Note: the PDK is modified. The flow below ran on IHP SG13G2 with a modified .lib file, in which the cells' delays, pin capacitances and power were randomly rescaled. The results are therefore not those of the original IHP SG13G2. The other PDK files (.lef, .gds, wire RC) are unchanged.

==> config.mk <==
export PLATFORM = ihp-sg13g2
export DESIGN_NAME = conv2_sched_flat
export DESIGN_NICKNAME = d
export VERILOG_FILES = /design/src/rtl/conv2_pkg.sv /design/src/rtl/conv2_sched_if.sv /design/src/rtl/conv2_pos_cnt.sv /design/src/rtl/conv2_sched.sv /design/src/flat_wrapper.sv
export SDC_FILE = /design/constraint.sdc
export NUM_CORES = 1
export LEC_CHECK = 0
export BUFFER_PORTS_ARGS = -buffer_cell sg13g2_buf_2
export CAP_MARGIN = 30
export CORE_MARGIN = 22
export CORE_UTILIZATION = 25
export DETAILED_ROUTE_END_ITERATION = 12
export LIB_FILES = /design/modified/sg13g2_stdcell_typ_1p20V_25C.lib
export PLACE_DENSITY_LB_ADDON = 0.1
export RECOVER_POWER = 100
export SYNTH_ARGS = -nofsm -noshare
export SYNTH_HDL_FRONTEND = slang
export SYNTH_HIERARCHICAL = 1
export SYNTH_SLANG_ARGS = --single-unit
==> constraint.sdc <==
create_clock -name clk -period 2.5 [get_ports clk]
set_input_delay 0.125 -clock clk [delete_from_list [all_inputs] [get_ports clk]]
set_output_delay 0.125 -clock clk [all_outputs]
set_load 0.03 [all_outputs]
==> src/rtl/conv2_pkg.sv <==
// Shared layer constants and state encoding for the Conv2 row-convolution sequencer.
package conv2_pkg;

    localparam int KERNEL  = 3;
    localparam int OUT_W   = 30;
    localparam int OUT_H   = 42;
    localparam int IN_W    = 32;
    localparam int FADDR_W = 11;
    localparam int POS_W   = 11;

    localparam int TAP_W = 2;
    localparam int COL_W = 5;
    localparam int ROW_W = 6;

    typedef enum logic [2:0] {
        S_IDLE   = 3'd0,
        S_CLEAR  = 3'd1,
        S_ISSUE  = 3'd2,
        S_WAIT   = 3'd3,
        S_OUTPUT = 3'd4,
        S_DONE   = 3'd5
    } state_t;

endpackage

==> src/rtl/conv2_sched_if.sv <==
// Buffer-read, MAC-array and result-stream signals between the sequencer and its neighbours.
interface conv2_sched_if;
    import conv2_pkg::*;

    logic               feat_rd_en;
    logic [FADDR_W-1:0] feat_rd_addr;
    logic               w_rd_en;
    logic [TAP_W-1:0]   w_rd_addr;
    logic               mac_valid;
    logic               mac_clear;
    logic               mac_done;
    logic               out_valid;
    logic               out_ready;
    logic [POS_W-1:0]   out_pos;

    modport master (
        output feat_rd_en, feat_rd_addr, w_rd_en, w_rd_addr,
        output mac_valid, mac_clear, out_valid, out_pos,
        input  mac_done, out_ready
    );

    modport slave (
        input  feat_rd_en, feat_rd_addr, w_rd_en, w_rd_addr,
        input  mac_valid, mac_clear, out_valid, out_pos,
        output mac_done, out_ready
    );

endinterface

==> src/rtl/conv2_pos_cnt.sv <==
// Output-position counters: column, row, running row base address and linear index.
// The row base grows by IN_W on each column wrap so no multiplier is needed.
module conv2_pos_cnt
    import conv2_pkg::*;
(
    input  logic               clk,
    input  logic               rst_n,
    input  logic               inc,
    input  logic               clr,
    output logic [COL_W-1:0]   col,
    output logic [FADDR_W-1:0] base,
    output logic [POS_W-1:0]   pos,
    output logic               last_pos
);

    logic [ROW_W-1:0] row;
    logic             col_last;

    assign col_last = (col == COL_W'(OUT_W - 1));
    assign last_pos = col_last && (row == ROW_W'(OUT_H - 1));

    // Advance one output position per accepted result; wrap columns into the next row.
    always_ff @(posedge clk or negedge rst_n) begin
        if (!rst_n) begin
            col  <= '0;
            row  <= '0;
            base <= '0;
            pos  <= '0;
        end else if (clr) begin
            col  <= '0;
            row  <= '0;
            base <= '0;
            pos  <= '0;
        end else if (inc) begin
            pos <= pos + POS_W'(1);
            if (col_last) begin
                col  <= '0;
                row  <= row + ROW_W'(1);
                base <= base + FADDR_W'(IN_W);
            end else begin
                col <= col + COL_W'(1);
            end
        end
    end

endmodule

==> src/rtl/conv2_sched.sv <==
// Conv2 sequencer: per output position clears the array, issues KERNEL feature/weight
// reads, waits for the array result and hands it downstream under valid/ready.
//
//   state    | meaning
//   ---------+-----------------------------------------------------------
//   S_IDLE   | waiting for start
//   S_CLEAR  | one-cycle accumulator clear
//   S_ISSUE  | KERNEL cycles of feature/weight reads, tap 0..KERNEL-1
//   S_WAIT   | waiting for the array's mac_done pulse
//   S_OUTPUT | result offered downstream until out_ready
//   S_DONE   | one-cycle done pulse, position counters cleared
module conv2_sched
    import conv2_pkg::*;
(
    input  logic                 clk,
    input  logic                 rst_n,
    input  logic                 start,
    input  logic                 abort,
    conv2_sched_if.master        bus,
    output logic                 busy,
    output logic                 done,
    output logic                 err
);

    state_t             state;
    state_t             state_nx;
    logic [TAP_W-1:0]   tap;
    logic               tap_last;
    logic               issuing;
    logic               pos_inc;
    logic               pos_clr;
    logic               mac_valid_q;
    logic               err_q;
    logic               err_set;
    logic [COL_W-1:0]   col;
    logic [FADDR_W-1:0] base;
    logic [POS_W-1:0]   pos;
    logic               last_pos;

    conv2_pos_cnt u_pos_cnt (
        .clk      (clk),
        .rst_n    (rst_n),
        .inc      (pos_inc),
        .clr      (pos_clr),
        .col      (col),
        .base     (base),
        .pos      (pos),
        .last_pos (last_pos)
    );

    assign tap_last = (tap == TAP_W'(KERNEL - 1));
    assign issuing  = (state == S_ISSUE);

    // Once the final tap's mac_valid is out (first WAIT cycle) a result pulse is legal.
    assign err_set = bus.mac_done &&
                     ((state == S_IDLE) || (state == S_CLEAR) ||
                      (state == S_ISSUE) || (state == S_OUTPUT));

    // State register.
    always_ff @(posedge clk or negedge rst_n) begin
        if (!rst_n) state <= S_IDLE;
        else        state <= state_nx;
    end

    // Next-state and position-counter control; abort overrides every transition.
    always_comb begin
        state_nx = state;
        pos_inc  = 1'b0;
        pos_clr  = 1'b0;
        case (state)
            S_IDLE:   if (start) state_nx = S_CLEAR;
            S_CLEAR:  state_nx = S_ISSUE;
            S_ISSUE:  if (tap_last) state_nx = S_WAIT;
            S_WAIT:   if (bus.mac_done) state_nx = S_OUTPUT;
            S_OUTPUT: begin
                if (bus.out_ready) begin
                    pos_inc  = 1'b1;
                    state_nx = last_pos ? S_DONE : S_CLEAR;
                end
            end
            S_DONE: begin
                pos_clr  = 1'b1;
                state_nx = S_IDLE;
            end
            default: state_nx = S_IDLE;
        endcase
        if (abort) begin
            state_nx = S_IDLE;
            pos_inc  = 1'b0;
            pos_clr  = 1'b1;
        end
    end

    // Tap counter runs only inside ISSUE and is zero everywhere else.
    always_ff @(posedge clk or negedge rst_n) begin
        if (!rst_n)                           tap <= '0;
        else if (issuing && !tap_last && !abort) tap <= tap + TAP_W'(1);
        else                                  tap <= '0;
    end

    // mac_valid is the read strobe delayed by the RAMs' one-cycle latency.
    always_ff @(posedge clk or negedge rst_n) begin
        if (!rst_n) mac_valid_q <= 1'b0;
        else        mac_valid_q <= issuing && !abort;
    end

    // Sticky protocol error, cleared only by reset.
    always_ff @(posedge clk or negedge rst_n) begin
        if (!rst_n) err_q <= 1'b0;
        else        err_q <= err_q | err_set;
    end

    assign bus.feat_rd_en   = issuing;
    assign bus.w_rd_en      = issuing;
    assign bus.feat_rd_addr = issuing ? (base + FADDR_W'(col) + FADDR_W'(tap)) : '0;
    assign bus.w_rd_addr    = issuing ? tap : '0;
    assign bus.mac_valid    = mac_valid_q;
    assign bus.mac_clear    = (state == S_CLEAR);
    assign bus.out_valid    = (state == S_OUTPUT);
    assign bus.out_pos      = pos;

    assign busy = (state != S_IDLE);
    assign done = (state == S_DONE);
    assign err  = err_q;

endmodule

==> src/flat_wrapper.sv <==
// flat-port wrapper written by rule: the top's interface ports become plain ports
module conv2_sched_flat import conv2_pkg::*;
  (clk, rst_n, start, abort, busy, done, err, bus_feat_rd_en, bus_feat_rd_addr, bus_w_rd_en, bus_w_rd_addr, bus_mac_valid, bus_mac_clear, bus_out_valid, bus_out_pos, bus_mac_done, bus_out_ready);
  conv2_sched_if bus_i ();
  input  logic clk;
  input  logic rst_n;
  input  logic start;
  input  logic abort;
  output logic busy;
  output logic done;
  output logic err;
  output wire logic [$bits(bus_i.feat_rd_en)-1:0] bus_feat_rd_en;
  output wire logic [$bits(bus_i.feat_rd_addr)-1:0] bus_feat_rd_addr;
  output wire logic [$bits(bus_i.w_rd_en)-1:0] bus_w_rd_en;
  output wire logic [$bits(bus_i.w_rd_addr)-1:0] bus_w_rd_addr;
  output wire logic [$bits(bus_i.mac_valid)-1:0] bus_mac_valid;
  output wire logic [$bits(bus_i.mac_clear)-1:0] bus_mac_clear;
  output wire logic [$bits(bus_i.out_valid)-1:0] bus_out_valid;
  output wire logic [$bits(bus_i.out_pos)-1:0] bus_out_pos;
  input wire logic [$bits(bus_i.mac_done)-1:0] bus_mac_done;
  input wire logic [$bits(bus_i.out_ready)-1:0] bus_out_ready;
  assign bus_feat_rd_en = bus_i.feat_rd_en;
  assign bus_feat_rd_addr = bus_i.feat_rd_addr;
  assign bus_w_rd_en = bus_i.w_rd_en;
  assign bus_w_rd_addr = bus_i.w_rd_addr;
  assign bus_mac_valid = bus_i.mac_valid;
  assign bus_mac_clear = bus_i.mac_clear;
  assign bus_out_valid = bus_i.out_valid;
  assign bus_out_pos = bus_i.out_pos;
  assign bus_i.mac_done = bus_mac_done;
  assign bus_i.out_ready = bus_out_ready;
  conv2_sched u_core (.clk(clk), .rst_n(rst_n), .start(start), .abort(abort), .bus(bus_i), .busy(busy), .done(done), .err(err));
endmodule
==> ihp-sg13g2_excerpts/config.mk <==
# From ihp-sg13g2/config.mk (excerpt)
# The design's config.mk overrides what is set with ?=.
export DONT_USE_CELLS += \
sg13g2_lgcp_1 \
sg13g2_sighold \
sg13g2_slgcp_1 \
sg13g2_dfrbp_2
export IO_PLACER_V ?= Metal2
export IO_PLACER_H ?= Metal3
export CORE_MARGIN ?= 17.5
export PLACE_DENSITY ?= 0.65
export MIN_ROUTING_LAYER    ?= Metal2
export MAX_ROUTING_LAYER    ?= Metal5
==> ihp-sg13g2_excerpts/tech.lef <==
# From ihp-sg13g2/lef/sg13g2_tech.lef (excerpt)
LAYER Metal1
  TYPE ROUTING ;
  DIRECTION HORIZONTAL ;
  PITCH 0.42 ;
  WIDTH 0.16 ;
END Metal1
LAYER Metal2
  TYPE ROUTING ;
  DIRECTION VERTICAL ;
  PITCH 0.48 ;
  WIDTH 0.20 ;
END Metal2
LAYER Metal3
  TYPE ROUTING ;
  DIRECTION HORIZONTAL ;
  PITCH 0.42 ;
  WIDTH 0.20 ;
END Metal3
LAYER Metal4
  TYPE ROUTING ;
  DIRECTION VERTICAL ;
  PITCH 0.48 ;
  WIDTH 0.20 ;
END Metal4
LAYER Metal5
  TYPE ROUTING ;
  DIRECTION HORIZONTAL ;
  PITCH 0.42 ;
  WIDTH 0.20 ;
END Metal5
# From ihp-sg13g2/lef/sg13g2_stdcell.lef (excerpt)
SITE CoreSite
  CLASS CORE ;
  SIZE 0.48 BY 3.78 ;
END CoreSite
==> ihp-sg13g2_excerpts/setRC.tcl <==
# From ihp-sg13g2/setRC.tcl (excerpt)
# kohm/um and pF/um, for estimates until the routed wires are extracted.
set_layer_rc -layer Metal2 -resistance 2.53519E-03 -capacitance 1.69121E-04
set_layer_rc -layer Metal3 -resistance 1.54329E-03 -capacitance 1.82832E-04
set_layer_rc -layer Metal4 -resistance 6.31424E-04 -capacitance 1.66454E-04
set_layer_rc -layer Metal5 -resistance 6.84051E-04 -capacitance 8.57431E-05
set_wire_rc -signal -resistance 2.07259E-03 -capacitance 1.73072E-04
set_wire_rc -clock -resistance 2.48603E-03 -capacitance 1.44812E-04
==> ihp-sg13g2_excerpts/modified/cells.lib <==
/* Modified .lib (not the original IHP SG13G2 values) */
/* Excerpt of the modified library that the flow read. Cells: for some kinds of gate, the type with
   the most total area after synthesis of run 1. Some cells of the worst setup path after synthesis
   of run 1 are included. Delay tables are given for some arcs of that path, cut to the rows and
   columns near its slews and loads. Of an arc's conditions, only those that set its delay on the
   path are kept. Further tables are examples, with their first few index points only. Everything
   else is left out. */
/* /design/modified/sg13g2_stdcell_typ_1p20V_25C.lib (modified) */
library (sg13g2_stdcell_typ_1p20V_25C) {
  delay_model : table_lookup;
  capacitive_load_unit (1,pf);
  leakage_power_unit : "1pW";
  time_unit : "1ns";
  voltage_unit : "1V";
  input_threshold_pct_fall : 50;
  input_threshold_pct_rise : 50;
  nom_voltage : 1.2;
  output_threshold_pct_fall : 50;
  output_threshold_pct_rise : 50;
  slew_lower_threshold_pct_fall : 20;
  slew_lower_threshold_pct_rise : 20;
  slew_upper_threshold_pct_fall : 80;
  slew_upper_threshold_pct_rise : 80;
  power_lut_template (POWER_7x7ds1) {
    variable_1 : input_transition_time;
    variable_2 : total_output_net_capacitance;
  }
  lu_table_template (TIMING_DELAY_7x7ds1) {
    variable_1 : input_net_transition;
    variable_2 : total_output_net_capacitance;
  }
  power_lut_template (passive_POWER_7x1ds1) {
    variable_1 : input_transition_time;
  }
  cell (sg13g2_a21oi_1) {
    area : 9.072;
    cell_leakage_power : 57.2385;
    pin (Y) {
      direction : "output";
      function : "!((A1*A2)+B1)";
      timing () {
        related_pin : "A1";
        timing_sense : negative_unate;
        timing_type : combinational;
        cell_rise (TIMING_DELAY_7x7ds1) {
          index_1 ("0.0186, 0.0966");
          index_2 ("0.001, 0.0234, 0.039");
          values ( \
            "0.0394046, 0.150111, 0.225738", \
            "0.0610242, 0.177376, 0.25336" \
          );
        }
      }
    }
    pin (A1) {
      direction : "input";
      capacitance : 0.00412907;
    }
    pin (A2) {
      direction : "input";
      capacitance : 0.0041778;
    }
    pin (B1) {
      direction : "input";
      capacitance : 0.00394326;
    }
  }
  cell (sg13g2_and2_1) {
    area : 9.072;
    cell_leakage_power : 99.0792;
    pin (X) {
      direction : "output";
      function : "(A*B)";
      timing () {
        related_pin : "A";
        timing_sense : positive_unate;
        timing_type : combinational;
        cell_rise (TIMING_DELAY_7x7ds1) {
          index_1 ("0.0186, 0.0966, 0.174");
          index_2 ("0.001, 0.0234, 0.039");
          values ( \
            "0.053038, 0.108066, 0.143028", \
            "0.0787898, 0.134596, 0.169498", \
            "0.0956888, 0.152156, 0.187238" \
          );
        }
      }
    }
    pin (A) {
      direction : "input";
      capacitance : 0.00277139;
    }
    pin (B) {
      direction : "input";
      capacitance : 0.00276437;
    }
  }
  cell (sg13g2_buf_1) {
    area : 7.2576;
    cell_leakage_power : 83.8409;
    pin (X) {
      direction : "output";
      function : "A";
    }
    pin (A) {
      direction : "input";
      capacitance : 0.0028066;
    }
  }
  cell (sg13g2_buf_16) {
    area : 45.36;
    pin (X) {
      direction : "output";
      function : "A";
      timing () {
        related_pin : "A";
        timing_sense : positive_unate;
        timing_type : combinational;
        cell_rise (TIMING_DELAY_7x7ds1) {
          index_1 ("0.174, 0.3294, 0.6408");
          index_2 ("0.001, 0.3744, 0.624");
          values ( \
            "0.09088, 0.15031, 0.184015", \
            "0.11822, 0.180928, 0.214362", \
            "0.155794, 0.226382, 0.259318" \
          );
        }
      }
    }
    pin (A) {
      direction : "input";
      capacitance : 0.0211419;
    }
  }
  cell (sg13g2_dfrbpq_1) {
    area : 48.9888;
    cell_leakage_power : 301.204;
    pin (Q) {
      direction : "output";
      function : "IQ";
      timing () {
        related_pin : "CLK";
        timing_sense : non_unate;
        timing_type : rising_edge;
        cell_rise (TIMING_DELAY_7x7ds1) {
          index_1 ("0.0186, 0.0966");
          index_2 ("0.0234, 0.039, 0.0648");
          values ( \
            "0.248143, 0.296657, 0.377151", \
            "0.290866, 0.33951, 0.419604" \
          );
        }
      }
    }
    pin (CLK) {
      direction : "input";
      capacitance : 0.00301895;
      internal_power () {
        rise_power (passive_POWER_7x1ds1) {
          index_1 ("0.0186, 0.0966, 0.174");
          values ( \
            "0.0133666, 0.0128992, 0.0129311" \
          );
        }
      }
    }
    pin (D) {
      direction : "input";
      capacitance : 0.00154739;
    }
    pin (RESET_B) {
      direction : "input";
      capacitance : 0.00554446;
    }
    ff (IQ,IQN) {
      clear : "RESET_B'";
      clocked_on : "CLK";
      next_state : "D";
    }
  }
  cell (sg13g2_inv_1) {
    area : 5.4432;
    cell_leakage_power : 25.8313;
    pin (Y) {
      direction : "output";
      function : "!(A)";
      timing () {
        related_pin : "A";
        timing_sense : negative_unate;
        timing_type : combinational;
        cell_fall (TIMING_DELAY_7x7ds1) {
          index_1 ("0.0966, 0.174, 0.3294");
          index_2 ("0.001, 0.0234, 0.039");
          values ( \
            "0.0432558, 0.128457, 0.169475", \
            "0.0549434, 0.165566, 0.213827", \
            "0.0697252, 0.221096, 0.283354" \
          );
        }
      }
    }
    pin (A) {
      direction : "input";
      capacitance : 0.00266673;
    }
  }
  cell (sg13g2_mux2_1) {
    area : 18.144;
    cell_leakage_power : 167.511;
    pin (X) {
      direction : "output";
      function : "(!S*A0)+(S*A1)";
      timing () {
        related_pin : "A0";
        timing_sense : positive_unate;
        timing_type : combinational;
        cell_rise (TIMING_DELAY_7x7ds1) {
          index_1 ("0.0186, 0.0966, 0.174");
          index_2 ("0.001, 0.0234, 0.039");
          values ( \
            "0.0544337, 0.103091, 0.133675", \
            "0.0789026, 0.127789, 0.15844", \
            "0.0955535, 0.145055, 0.175805" \
          );
        }
      }
    }
    pin (A0) {
      direction : "input";
      capacitance : 0.00314202;
    }
    pin (A1) {
      direction : "input";
      capacitance : 0.00325961;
    }
    pin (S) {
      direction : "input";
      capacitance : 0.00570685;
    }
  }
  cell (sg13g2_nand2_1) {
    area : 7.2576;
    cell_leakage_power : 48.7474;
    pin (Y) {
      direction : "output";
      function : "!(A*B)";
    }
    pin (A) {
      direction : "input";
      capacitance : 0.00331882;
    }
    pin (B) {
      direction : "input";
      capacitance : 0.00342484;
    }
  }
  cell (sg13g2_nand4_1) {
    area : 10.8864;
    pin (Y) {
      direction : "output";
      function : "!(A*B*C*D)";
      timing () {
        related_pin : "D";
        timing_sense : negative_unate;
        timing_type : combinational;
        cell_fall (TIMING_DELAY_7x7ds1) {
          index_1 ("0.0186, 0.0966");
          index_2 ("0.001, 0.0234");
          values ( \
            "0.0746607, 0.234801", \
            "0.0979146, 0.260987" \
          );
        }
      }
    }
    pin (A) {
      direction : "input";
      capacitance : 0.00330168;
    }
    pin (B) {
      direction : "input";
      capacitance : 0.00346189;
    }
    pin (C) {
      direction : "input";
      capacitance : 0.00348343;
    }
    pin (D) {
      direction : "input";
      capacitance : 0.00344924;
    }
  }
  cell (sg13g2_nor2_1) {
    area : 7.2576;
    cell_leakage_power : 47.2664;
    pin (Y) {
      direction : "output";
      function : "!(A+B)";
      timing () {
        related_pin : "B";
        timing_sense : negative_unate;
        timing_type : combinational;
        cell_fall (TIMING_DELAY_7x7ds1) {
          index_1 ("0.0186, 0.0966");
          index_2 ("0.001, 0.0234, 0.039");
          values ( \
            "0.0289591, 0.0973376, 0.142839", \
            "0.0570194, 0.158111, 0.207492" \
          );
        }
      }
      internal_power () {
        related_pin : "B";
        rise_power (POWER_7x7ds1) {
          index_1 ("0.0186, 0.0966");
          index_2 ("0.001, 0.0234");
          values ( \
            "0.00259791, 0.00308382", \
            "0.00250089, 0.00278923" \
          );
        }
      }
    }
    pin (A) {
      direction : "input";
      capacitance : 0.00422655;
    }
    pin (B) {
      direction : "input";
      capacitance : 0.00405749;
    }
  }
  cell (sg13g2_o21ai_1) {
    area : 9.072;
    cell_leakage_power : 60.7872;
    pin (Y) {
      direction : "output";
      function : "!((A1+A2)*B1)";
      timing () {
        related_pin : "A1";
        timing_sense : negative_unate;
        timing_type : combinational;
        cell_rise (TIMING_DELAY_7x7ds1) {
          index_1 ("0.0186, 0.0966");
          index_2 ("0.001, 0.0234, 0.039");
          values ( \
            "0.0501311, 0.16772, 0.248238", \
            "0.0715112, 0.192024, 0.272754" \
          );
        }
      }
    }
    pin (A1) {
      direction : "input";
      capacitance : 0.00407958;
    }
    pin (A2) {
      direction : "input";
      capacitance : 0.00404213;
    }
    pin (B1) {
      direction : "input";
      capacitance : 0.00388365;
    }
  }
  cell (sg13g2_or2_1) {
    area : 9.072;
    cell_leakage_power : 72.3838;
    pin (X) {
      direction : "output";
      function : "(A+B)";
      timing () {
        related_pin : "A";
        timing_sense : positive_unate;
        timing_type : combinational;
        cell_rise (TIMING_DELAY_7x7ds1) {
          index_1 ("0.0186, 0.0966, 0.174");
          index_2 ("0.001, 0.0234");
          values ( \
            "0.059185, 0.128458", \
            "0.0982069, 0.168029", \
            "0.123372, 0.194107" \
          );
        }
      }
    }
    pin (A) {
      direction : "input";
      capacitance : 0.00259219;
    }
    pin (B) {
      direction : "input";
      capacitance : 0.00241198;
    }
  }
  cell (sg13g2_tielo) {
    area : 7.2576;
    cell_leakage_power : 25.4531;
    pin (L_LO) {
      direction : "output";
      function : "0";
    }
  }
  cell (sg13g2_xnor2_1) {
    area : 14.5152;
    cell_leakage_power : 155.814;
    pin (Y) {
      direction : "output";
      function : "!(A^B)";
      timing () {
        related_pin : "B";
        timing_sense : positive_unate;
        timing_type : combinational;
        when : "A";
        cell_rise (TIMING_DELAY_7x7ds1) {
          index_1 ("0.174, 0.3294");
          index_2 ("0.001, 0.0234, 0.039");
          values ( \
            "0.0949096, 0.148905, 0.182767", \
            "0.11843, 0.174373, 0.208072" \
          );
        }
      }
      internal_power () {
        related_pin : "B";
        rise_power (POWER_7x7ds1) {
          index_1 ("0.0186, 0.0966");
          index_2 ("0.001, 0.0234, 0.039");
          values ( \
            "0.0058069, 0.00578277, 0.00565102", \
            "0.00556075, 0.00567584, 0.00564787" \
          );
        }
      }
    }
    pin (A) {
      direction : "input";
      capacitance : 0.00663371;
    }
    pin (B) {
      direction : "input";
      capacitance : 0.00600421;
    }
  }
}
The following results are with the modified .lib, not the original.
## Cells and area after synthesis of run 1, for the excerpt's cell types

Instances and area:

| library cell | count | area (µm²) |
|---|---|---|
| dfrbpq_1 | 35 | 1714.6 |
| xnor2_1 | 31 | 450.0 |
| nor2_1 | 44 | 319.3 |
| a21oi_1 | 15 | 136.1 |
| o21ai_1 | 14 | 127.0 |
| buf_1 | 14 | 101.6 |
| nand2_1 | 14 | 101.6 |
| and2_1 | 8 | 72.6 |
| mux2_1 | 4 | 72.6 |
| inv_1 | 13 | 70.8 |
| nand4_1 | 6 | 65.3 |
| buf_16 | 1 | 45.4 |
| or2_1 | 5 | 45.4 |
| tielo | 1 | 7.3 |
| types not in the excerpt (17) | 76 | 823.6 |
| total | 281 | 4153.0 |

## Cell delays on the worst setup path before layout of run 1

OpenSTA, ideal clock, no wires.

| launch | value |
|---|---|
| kind | register to register |
| clock arrival at the launching flip-flop | 0.0000 ns |

Arc by arc:

| library cell | arc | edges | input transition (ns) | fanout | load (pF) | cell delay (ns) |
|---|---|---|---|---|---|---|
| dfrbpq_1 | CLK to Q | rise to rise | 0.0000 | 7 | 0.0279 | 0.2519 |
| nor2b_1 | B_N to Y | rise to rise | 0.1356 | 3 | 0.0098 | 0.2222 |
| inv_1 | A to Y | rise to fall | 0.1468 | 2 | 0.0078 | 0.0815 |
| nor4_1 | D to Y | fall to rise | 0.0580 | 1 | 0.0215 | 0.4364 |
| buf_16 | A to X | rise to rise | 0.5433 | 9 | 0.0404 | 0.1512 |
| nand4_1 | D to Y | rise to fall | 0.0358 | 4 | 0.0160 | 0.1871 |
| nor4_1 | C to Y | fall to rise | 0.2010 | 1 | 0.0060 | 0.2717 |
| xnor2_1 | B to Y | rise to rise | 0.2359 | 1 | 0.0042 | 0.1120 |
| nor2_1 | B to Y | rise to fall | 0.0775 | 1 | 0.0016 | 0.0525 |

| at the end point | value |
|---|---|
| arrival time | 1.7665 ns |
| required time | 2.3559 ns |
| path slack | 0.5894 ns |

The following results are with the modified .lib, not the original.
==> flow_summary.ini, run 1 <==
[setup_path]
largest_fanout_on_the_critical_path = 8
critPathCaptureType = flip-flop
cp-start-kind = flip-flop
required_ns = 2.53
peak_per_stage_delay_on_the_critical_path_ns = 0.35
worstPathCellList = nor2b_1, inv_1, nor4_1, buf_1, nand3_1, nor4_1, xnor2_1, nor2_1
cpMostUsedCell = nor4_1
setup.worst_path.class = reg -> reg
critPathArrivalTime_ns = 2.15
crit_path_top_delay_cell = nor4_1

[synth]
ys_top_cells_by_area = dfrbpq_1, xnor2_1, nor2_1, nor4_1, a21oi_1
yosysTopAreaCell = dfrbpq_1
ys_warn_count = 5
netlist_area_um2 = 4153
synth_cells = 281
synth.lib_cells_used.distinct = 31
seq_total_area_yosys = 0.4129
synth_top_cell_area_share = 0.4129
yosys_register_bits = 35
synth_area_per_cell_um2 = 14.78

[power_and_ir_drop]
fin_total_pwr_mw = 1.572
power.density_nw_per_um2 = 341.9
pwr-share-clk = 0.202
power.ir.vdd_worst_mv = 2.329
power_switching_share = 0.2304
p_leak_nw = 326.3
cellInternalPower_mw = 1.210
p_switching_mw = 0.3622
pwr-share-comb = 0.173
share_seq_of_total_power = 0.625

[clock_network]
htree_num_levels = 3
post_cts_hold_buffer_count = 0
tritoncts = done
cts_setup_buffers = 0
clock_path_buffers = 2
cts_made_buffers = 9
cts.clk_slew.worst_paths_ns = 0.04
cts.sink_count = 35
post_cts_resize_count = 0
clock_latency_ns = 0.18
cts-root-buf = buf_4

[place]
hpwl_mm = 6.136
port_buffers = 37
final_weighted_congestion_in_routability_driven_placement = 0.5093
placed_cells_incl_taps = 323

[global_route]
globalRoute.totalOverflow = 0
initial_antenna_violation_count = 0
groute.usage.overall = 0.03678
maximum_number_of_pins_on_one_net_before_global_route_repair = 9
grt_pass1_wl_mm = 12.61
vias_in_the_first_global_route = 2092

[sta]
setup-tns-final_ns = 0
timing.final.max_slew_violations = 0
setup_violations = 0
clock-skew-final_ns = 0.005712
final.min_clock_period_ns = 2.116
worst_slew_margin_rel = 0.8560
number_of_max_fanout_violations_in_the_final_report = 0
timing.fmax_ghz = 0.4726
timing.final.hold_violations = 0
slew_of_the_pin_with_the_lowest_slew_margin_ns = 0.3610
layout_worst_path_cycle_share = 0.8464
setup_repair_after_global_routing_missed_its_margin = false

[route]
route.final.wire_length_mm = 7.903
routed_wire_length_per_instance_um = 23.45
metal3_length_mm = 3.781
drt-metal2-wl_mm = 4.069
ant_nets = 0
detail_route.iter0.violations = 50
route.metal4.wl_um = 52
vias = 1974
drcViolationCount = 0
route.detailed.vias_per_inst = 5.858
drt_pre_antenna_iters = 4

[floorplanning]
rows = 33
design.core.area_um2 = 16050
initial_core_util = 0.2588
die_h_um = 172.9
design.portCount = 38
die_width_um = 172.9
die_area_um2 = 29890
tap_cell_count = 0

[final_layout]
finish.utilization = 0.2865
num_antenna_cells = 0
final_layout_size_suffix_gt1_frac = 0.06528
final_net_count = 340
stdcell_count = 337
area_delta_synth_final_pct = 10.70

[flow_run]
cap_viol_max_count = 0

[min_path]
holdCritPathClass = in -> reg

[status]
outcome = complete, no violations
registers in the layout, indices dropped and copies added (netlist names):
name,cells
u_core/u_pos_cnt/base,6
u_core/state,3
u_core/u_pos_cnt/pos,11
u_core/bus.mac_valid,1
u_core/u_pos_cnt/col,5
u_core/u_pos_cnt/row,6
u_core/tap,2
u_core/err,1
final cells by class:
cell class	instances	area, um^2
Timing Repair Buffer	54	399.2
Inverter	14	78.02
Sequential cell	35	1715
Fill cell	1133	11450
Clock buffer	14	176.0
Multi-Input combinational cell	215	2194
Tie cell	5	36.29
per-layer routing:
layer   vias to the layer above  track usage  part of all wire
Metal5                        -            0                 0
Metal4                        0            0            0.0066
Metal3                       12      0.06480              0.48
Metal2                      875      0.08428              0.51
Metal1                     1087            -                 -
path summary, 6_finish.rpt:
check	slack [ns]	depth (start not counted)	end	from
setup / recovery	0.38	8	u_core/u_pos_cnt/pos[9]	u_core/state[2]
hold / removal	0.11	2	u_core/state[2]	abort
setup reg to reg	0.38	8	u_core/u_pos_cnt/pos[9]	u_core/state[2]
hold reg to reg	0.31	1	u_core/err	u_core/err
max in group asynchronous	1.81	3	u_core/u_pos_cnt/base[6]	rst_n
min in group asynchronous	0.25	1	u_core/u_pos_cnt/row[5]	rst_n
power by group through the flow:
| stage | combinational, mW | sequential [mW] | clock [mW] |
|---|---|---|---|
| floorplan | 0.206 | 0.985 | 0 |
| global placement | 0.294 | 0.992 | 0 |
| detailed placement | 0.291 | 0.991 | 0 |
| CTS | 0.292 | 0.982 | 0.333 |
| global route | 0.301 | 0.986 | 0.356 |
| finish | 0.272 | 0.982 | 0.318 |
cell families after synthesis:
| logic type | Yosys count | share of synthesized area |
|---|---|---|
| buffers and inverters | 30 | 0.05636 |
| AO/OA/AOI/OAI | 39 | 0.09434 |
| AND/OR/NAND/NOR | 135 | 0.2879 |
| XOR/XNOR | 37 | 0.1293 |
| flip-flops | 35 | 0.4129 |
| other | 1 | 0.001748 |
| multiplexers | 4 | 0.01748 |
per-stage QoR:
stage | hold WS, ns | setup WS [ns] | area [um^2]
3_5_place_dp | 0.2952 | 0.4506 | 4487
3_3_place_gp | 0.2999 | 0.5175 | 4487
5_1_grt | 0.09314 | 0.1540 | 4598
6_report | 0.1090 | 0.3841 | 4598
2_1_floorplan | 0.1789 | 0.5894 | 4182
4_1_cts | 0.09828 | 0.4285 | 4663
synthesized netlist by cell type:
| cell | count |
|---|---|
| nor2_1 | 44 |
| dfrbpq_1 | 35 |
| xnor2_1 | 31 |
| a21oi_1 | 15 |
| buf_1 | 14 |
| nand2_1 | 14 |
| nor4_1 | 14 |
| o21ai_1 | 14 |
| inv_1 | 13 |
| nand3_1 | 10 |
| nand2b_1 | 9 |
| nor3_1 | 9 |
| and2_1 | 8 |
| nand4_1 | 6 |
| xor2_1 | 6 |
| or2_1 | 5 |
| a221oi_1 | 4 |
| mux2_1 | 4 |
| nor2b_1 | 4 |
| a21o_1 | 3 |
| a22oi_1 | 3 |
| and3_1 | 3 |
| nand3b_1 | 3 |
| nand2_2 | 2 |
| or3_1 | 2 |
| buf_16 | 1 |
| buf_2 | 1 |
| inv_2 | 1 |
| or2_2 | 1 |
| or3_2 | 1 |
| tielo | 1 |
worst max-delay path, delay by kind of cell, from the launching register on:
| kind | cells | cell delay [ns] |
|---|---|---|
| and+or+nand+nor | 5 | 1.27 |
| DFF | 1 | 0.29 |
| buffers and inverters | 2 | 0.28 |
| xor gates and xnor gates | 1 | 0.12 |
placed cells by master (no fill, tap or decap):
| cell | count |
|---|---|
| nor3_1 | 9 |
| tielo | 5 |
| inv_2 | 1 |
| a221oi_1 | 4 |
| or2_2 | 1 |
| o21ai_1 | 14 |
| dfrbpq_1 | 35 |
| nor2_1 | 44 |
| xnor2_1 | 31 |
| nand4_1 | 6 |
| inv_1 | 13 |
| and2_1 | 8 |
| or2_1 | 5 |
| and3_1 | 3 |
| nor4_1 | 14 |
| nand3_1 | 10 |
| buf_1 | 50 |
| or3_1 | 2 |
| mux2_1 | 4 |
| a22oi_1 | 3 |
| xor2_1 | 6 |
| or3_2 | 1 |
| a21o_1 | 3 |
| nor2b_1 | 4 |
| nand2_2 | 1 |
| buf_2 | 9 |
| nand3b_1 | 3 |
| nand2b_1 | 9 |
| a21oi_1 | 15 |
| nand2_1 | 15 |
| buf_4 | 9 |
No activity file was read; power rests on OpenSTA's default activity.
==> run 2: changes to the inputs <==
- clock period: 2.5 -> 1.9 ns (I/O delays scaled with it)
The following results are with the modified .lib, not the original.
==> flow_summary.ini, run 2 (synthesized netlist as in run 1, its figures left out) <==
[route]
metal3_length_mm = 3.772
drt-metal2-wl_mm = 4.123
route.detailed.vias_per_inst = 5.834
routed_wire_length_per_instance_um = 23.16
detail_route.iter0.violations = 99
drt_pre_antenna_iters = 4
drcViolationCount = 0
ant_nets = 0
vias = 2001
route.final.wire_length_mm = 7.944
route.metal4.wl_um = 48

[final_layout]
fin_area_um2 = 4659
final_net_count = 346
area_delta_synth_final_pct = 12.19
reg.largest.list = u_core/u_pos_cnt/pos (11), u_core/u_pos_cnt/base (6), u_core/u_pos_cnt/row (6)
largest_reg_flops = 11
num_antenna_cells = 0
mostFrequentLayoutCell = buf_1
registers.top_by_ff_count = u_core/u_pos_cnt/pos
most-common-layout-cells = buf_1, nor2_1, dfrbpq_1
final_layout_size_suffix_gt1_frac = 0.07580

[power_and_ir_drop]
fin_total_pwr_mw = 2.072
p_leak_nw = 325.3
power.ir.vdd_worst_mv = 5.876
power.density_nw_per_um2 = 444.7

[place]
port_buffers = 37
hpwl_mm = 6.281
cell_area_after_placement_um2 = 4534
final_weighted_congestion_in_routability_driven_placement = 0.5098

[sta]
final.min_clock_period_ns = 1.726
setup_violations = 0
layout_worst_path_cycle_share = 0.9083
timing.final.max_slew_violations = 0
timing.fmax_ghz = 0.5794
clock-skew-final_ns = 0.003478
slew_of_the_pin_with_the_lowest_slew_margin_ns = 0.3214
timing.final.hold_violations = 0
number_of_max_fanout_violations_in_the_final_report = 0
worst_slew_margin_rel = 0.8718
setup-tns-final_ns = 0
setup_repair_after_global_routing_missed_its_margin = false

[global_route]
grt_pass1_wl_mm = 12.59
globalRoute.totalOverflow = 0
initial_antenna_violation_count = 0
groute.usage.overall = 0.03668
vias_in_the_first_global_route = 2058
maximum_number_of_pins_on_one_net_before_global_route_repair = 9

[floorplanning]
design.portCount = 38
tap_cell_count = 0
die_area_um2 = 29890
die_width_um = 172.9
initial_core_util = 0.2588
design.core.area_um2 = 16050
die_h_um = 172.9
rows = 33

[clock_network]
tritoncts = done
cts-root-buf = buf_4
clock_path_buffers = 2
cts_made_buffers = 9
cts.clk_slew.worst_paths_ns = 0.03
post_cts_resize_count = 0
cts_setup_buffers = 0
clock_latency_ns = 0.17
post_cts_hold_buffer_count = 0
htree_num_levels = 3
cts.sink_count = 35

[setup_path]
largest_fanout_on_the_critical_path = 7
required_ns = 1.94
crit_family = simple AND/OR/NAND/NOR gates
setup.worst_path.class = reg -> reg
critPathArrivalTime_ns = 1.76
timing.critical_path.buf_inv = 2
critPathCaptureType = flip-flop
peak_per_stage_delay_on_the_critical_path_ns = 0.31
crit_path_top_delay_cell = nor4_1
cp-start-kind = flip-flop
worstPathCellList = nor2b_1, inv_1, nor4_2, buf_1, nand4_1, nor4_1, xnor2_1, nor2_1

[status]
outcome = complete, no violations

[min_path]
holdCritPathClass = in -> reg

[flow_run]
cap_viol_max_count = 0
-- run 2: cell types whose count changed in the layout (fill, tap and decap cells not counted), sizes merged --
| cell | delta |
|---|---|
| buf | +6 |
-- run 2: path summary, 6_finish.rpt --
check / from / endpoint / slack [ns] / cells after the start
worst max register to register: u_core/state[2] / u_core/u_pos_cnt/row[5] / 0.17 / 8
worst max-delay path: u_core/state[2] / u_core/u_pos_cnt/row[5] / 0.17 / 8
worst min-delay path: bus_mac_done / u_core/err / 0.09 / 3
max in group asynchronous: rst_n / u_core/err / 1.27 / 3
worst min register to register: u_core/err / u_core/err / 0.31 / 1
min in group asynchronous: rst_n / u_core/u_pos_cnt/pos[6] / 0.21 / 1
-- run 2: metal layers --
layer,part of all wire,vias up,global-route usage
Metal3,0.47,11,0.06286
Metal1,-,1091,-
Metal4,0.0060,0,0
Metal2,0.52,899,0.08638
Metal5,0,-,0
-- run 2: worst register-to-register path, delay by kind of cell, from the launching register on --
kind	cells	stage delay (ns)
simple gates	5	0.97
buf+inv	2	0.29
flops	1	0.20
xor+xnor	1	0.12
-- run 2: area by class of cell --
class	count	area [um^2]
Multi-Input combinational cell	215	2208
Tie cell	5	36.29
Sequential cell	35	1715
Clock buffer	14	176.0
Fill cell	1146	11390
Inverter	14	78.02
Timing Repair Buffer	60	446.3
-- run 2: report_power, final --
group / switching, mW / total, mW / internal [mW]
logic: 0.260 / 0.376 / 0.115
clock network: 0.193 / 0.415 / 0.222
registers: 0.0242 / 1.28 / 1.26
-- run 2: through the flow --
stage               utilization  setup slack [ns]  cells  hold slack (ns)
floorplan                     -            0.1720    285           0.1489
global placement         0.2826            0.2594    328           0.2783
detailed placement       0.2826            0.2296    328           0.2699
CTS                      0.2935           0.08163    342          0.08052
global route             0.2904           0.01045    343          0.08421
finish                   0.2904            0.1742    343          0.08705
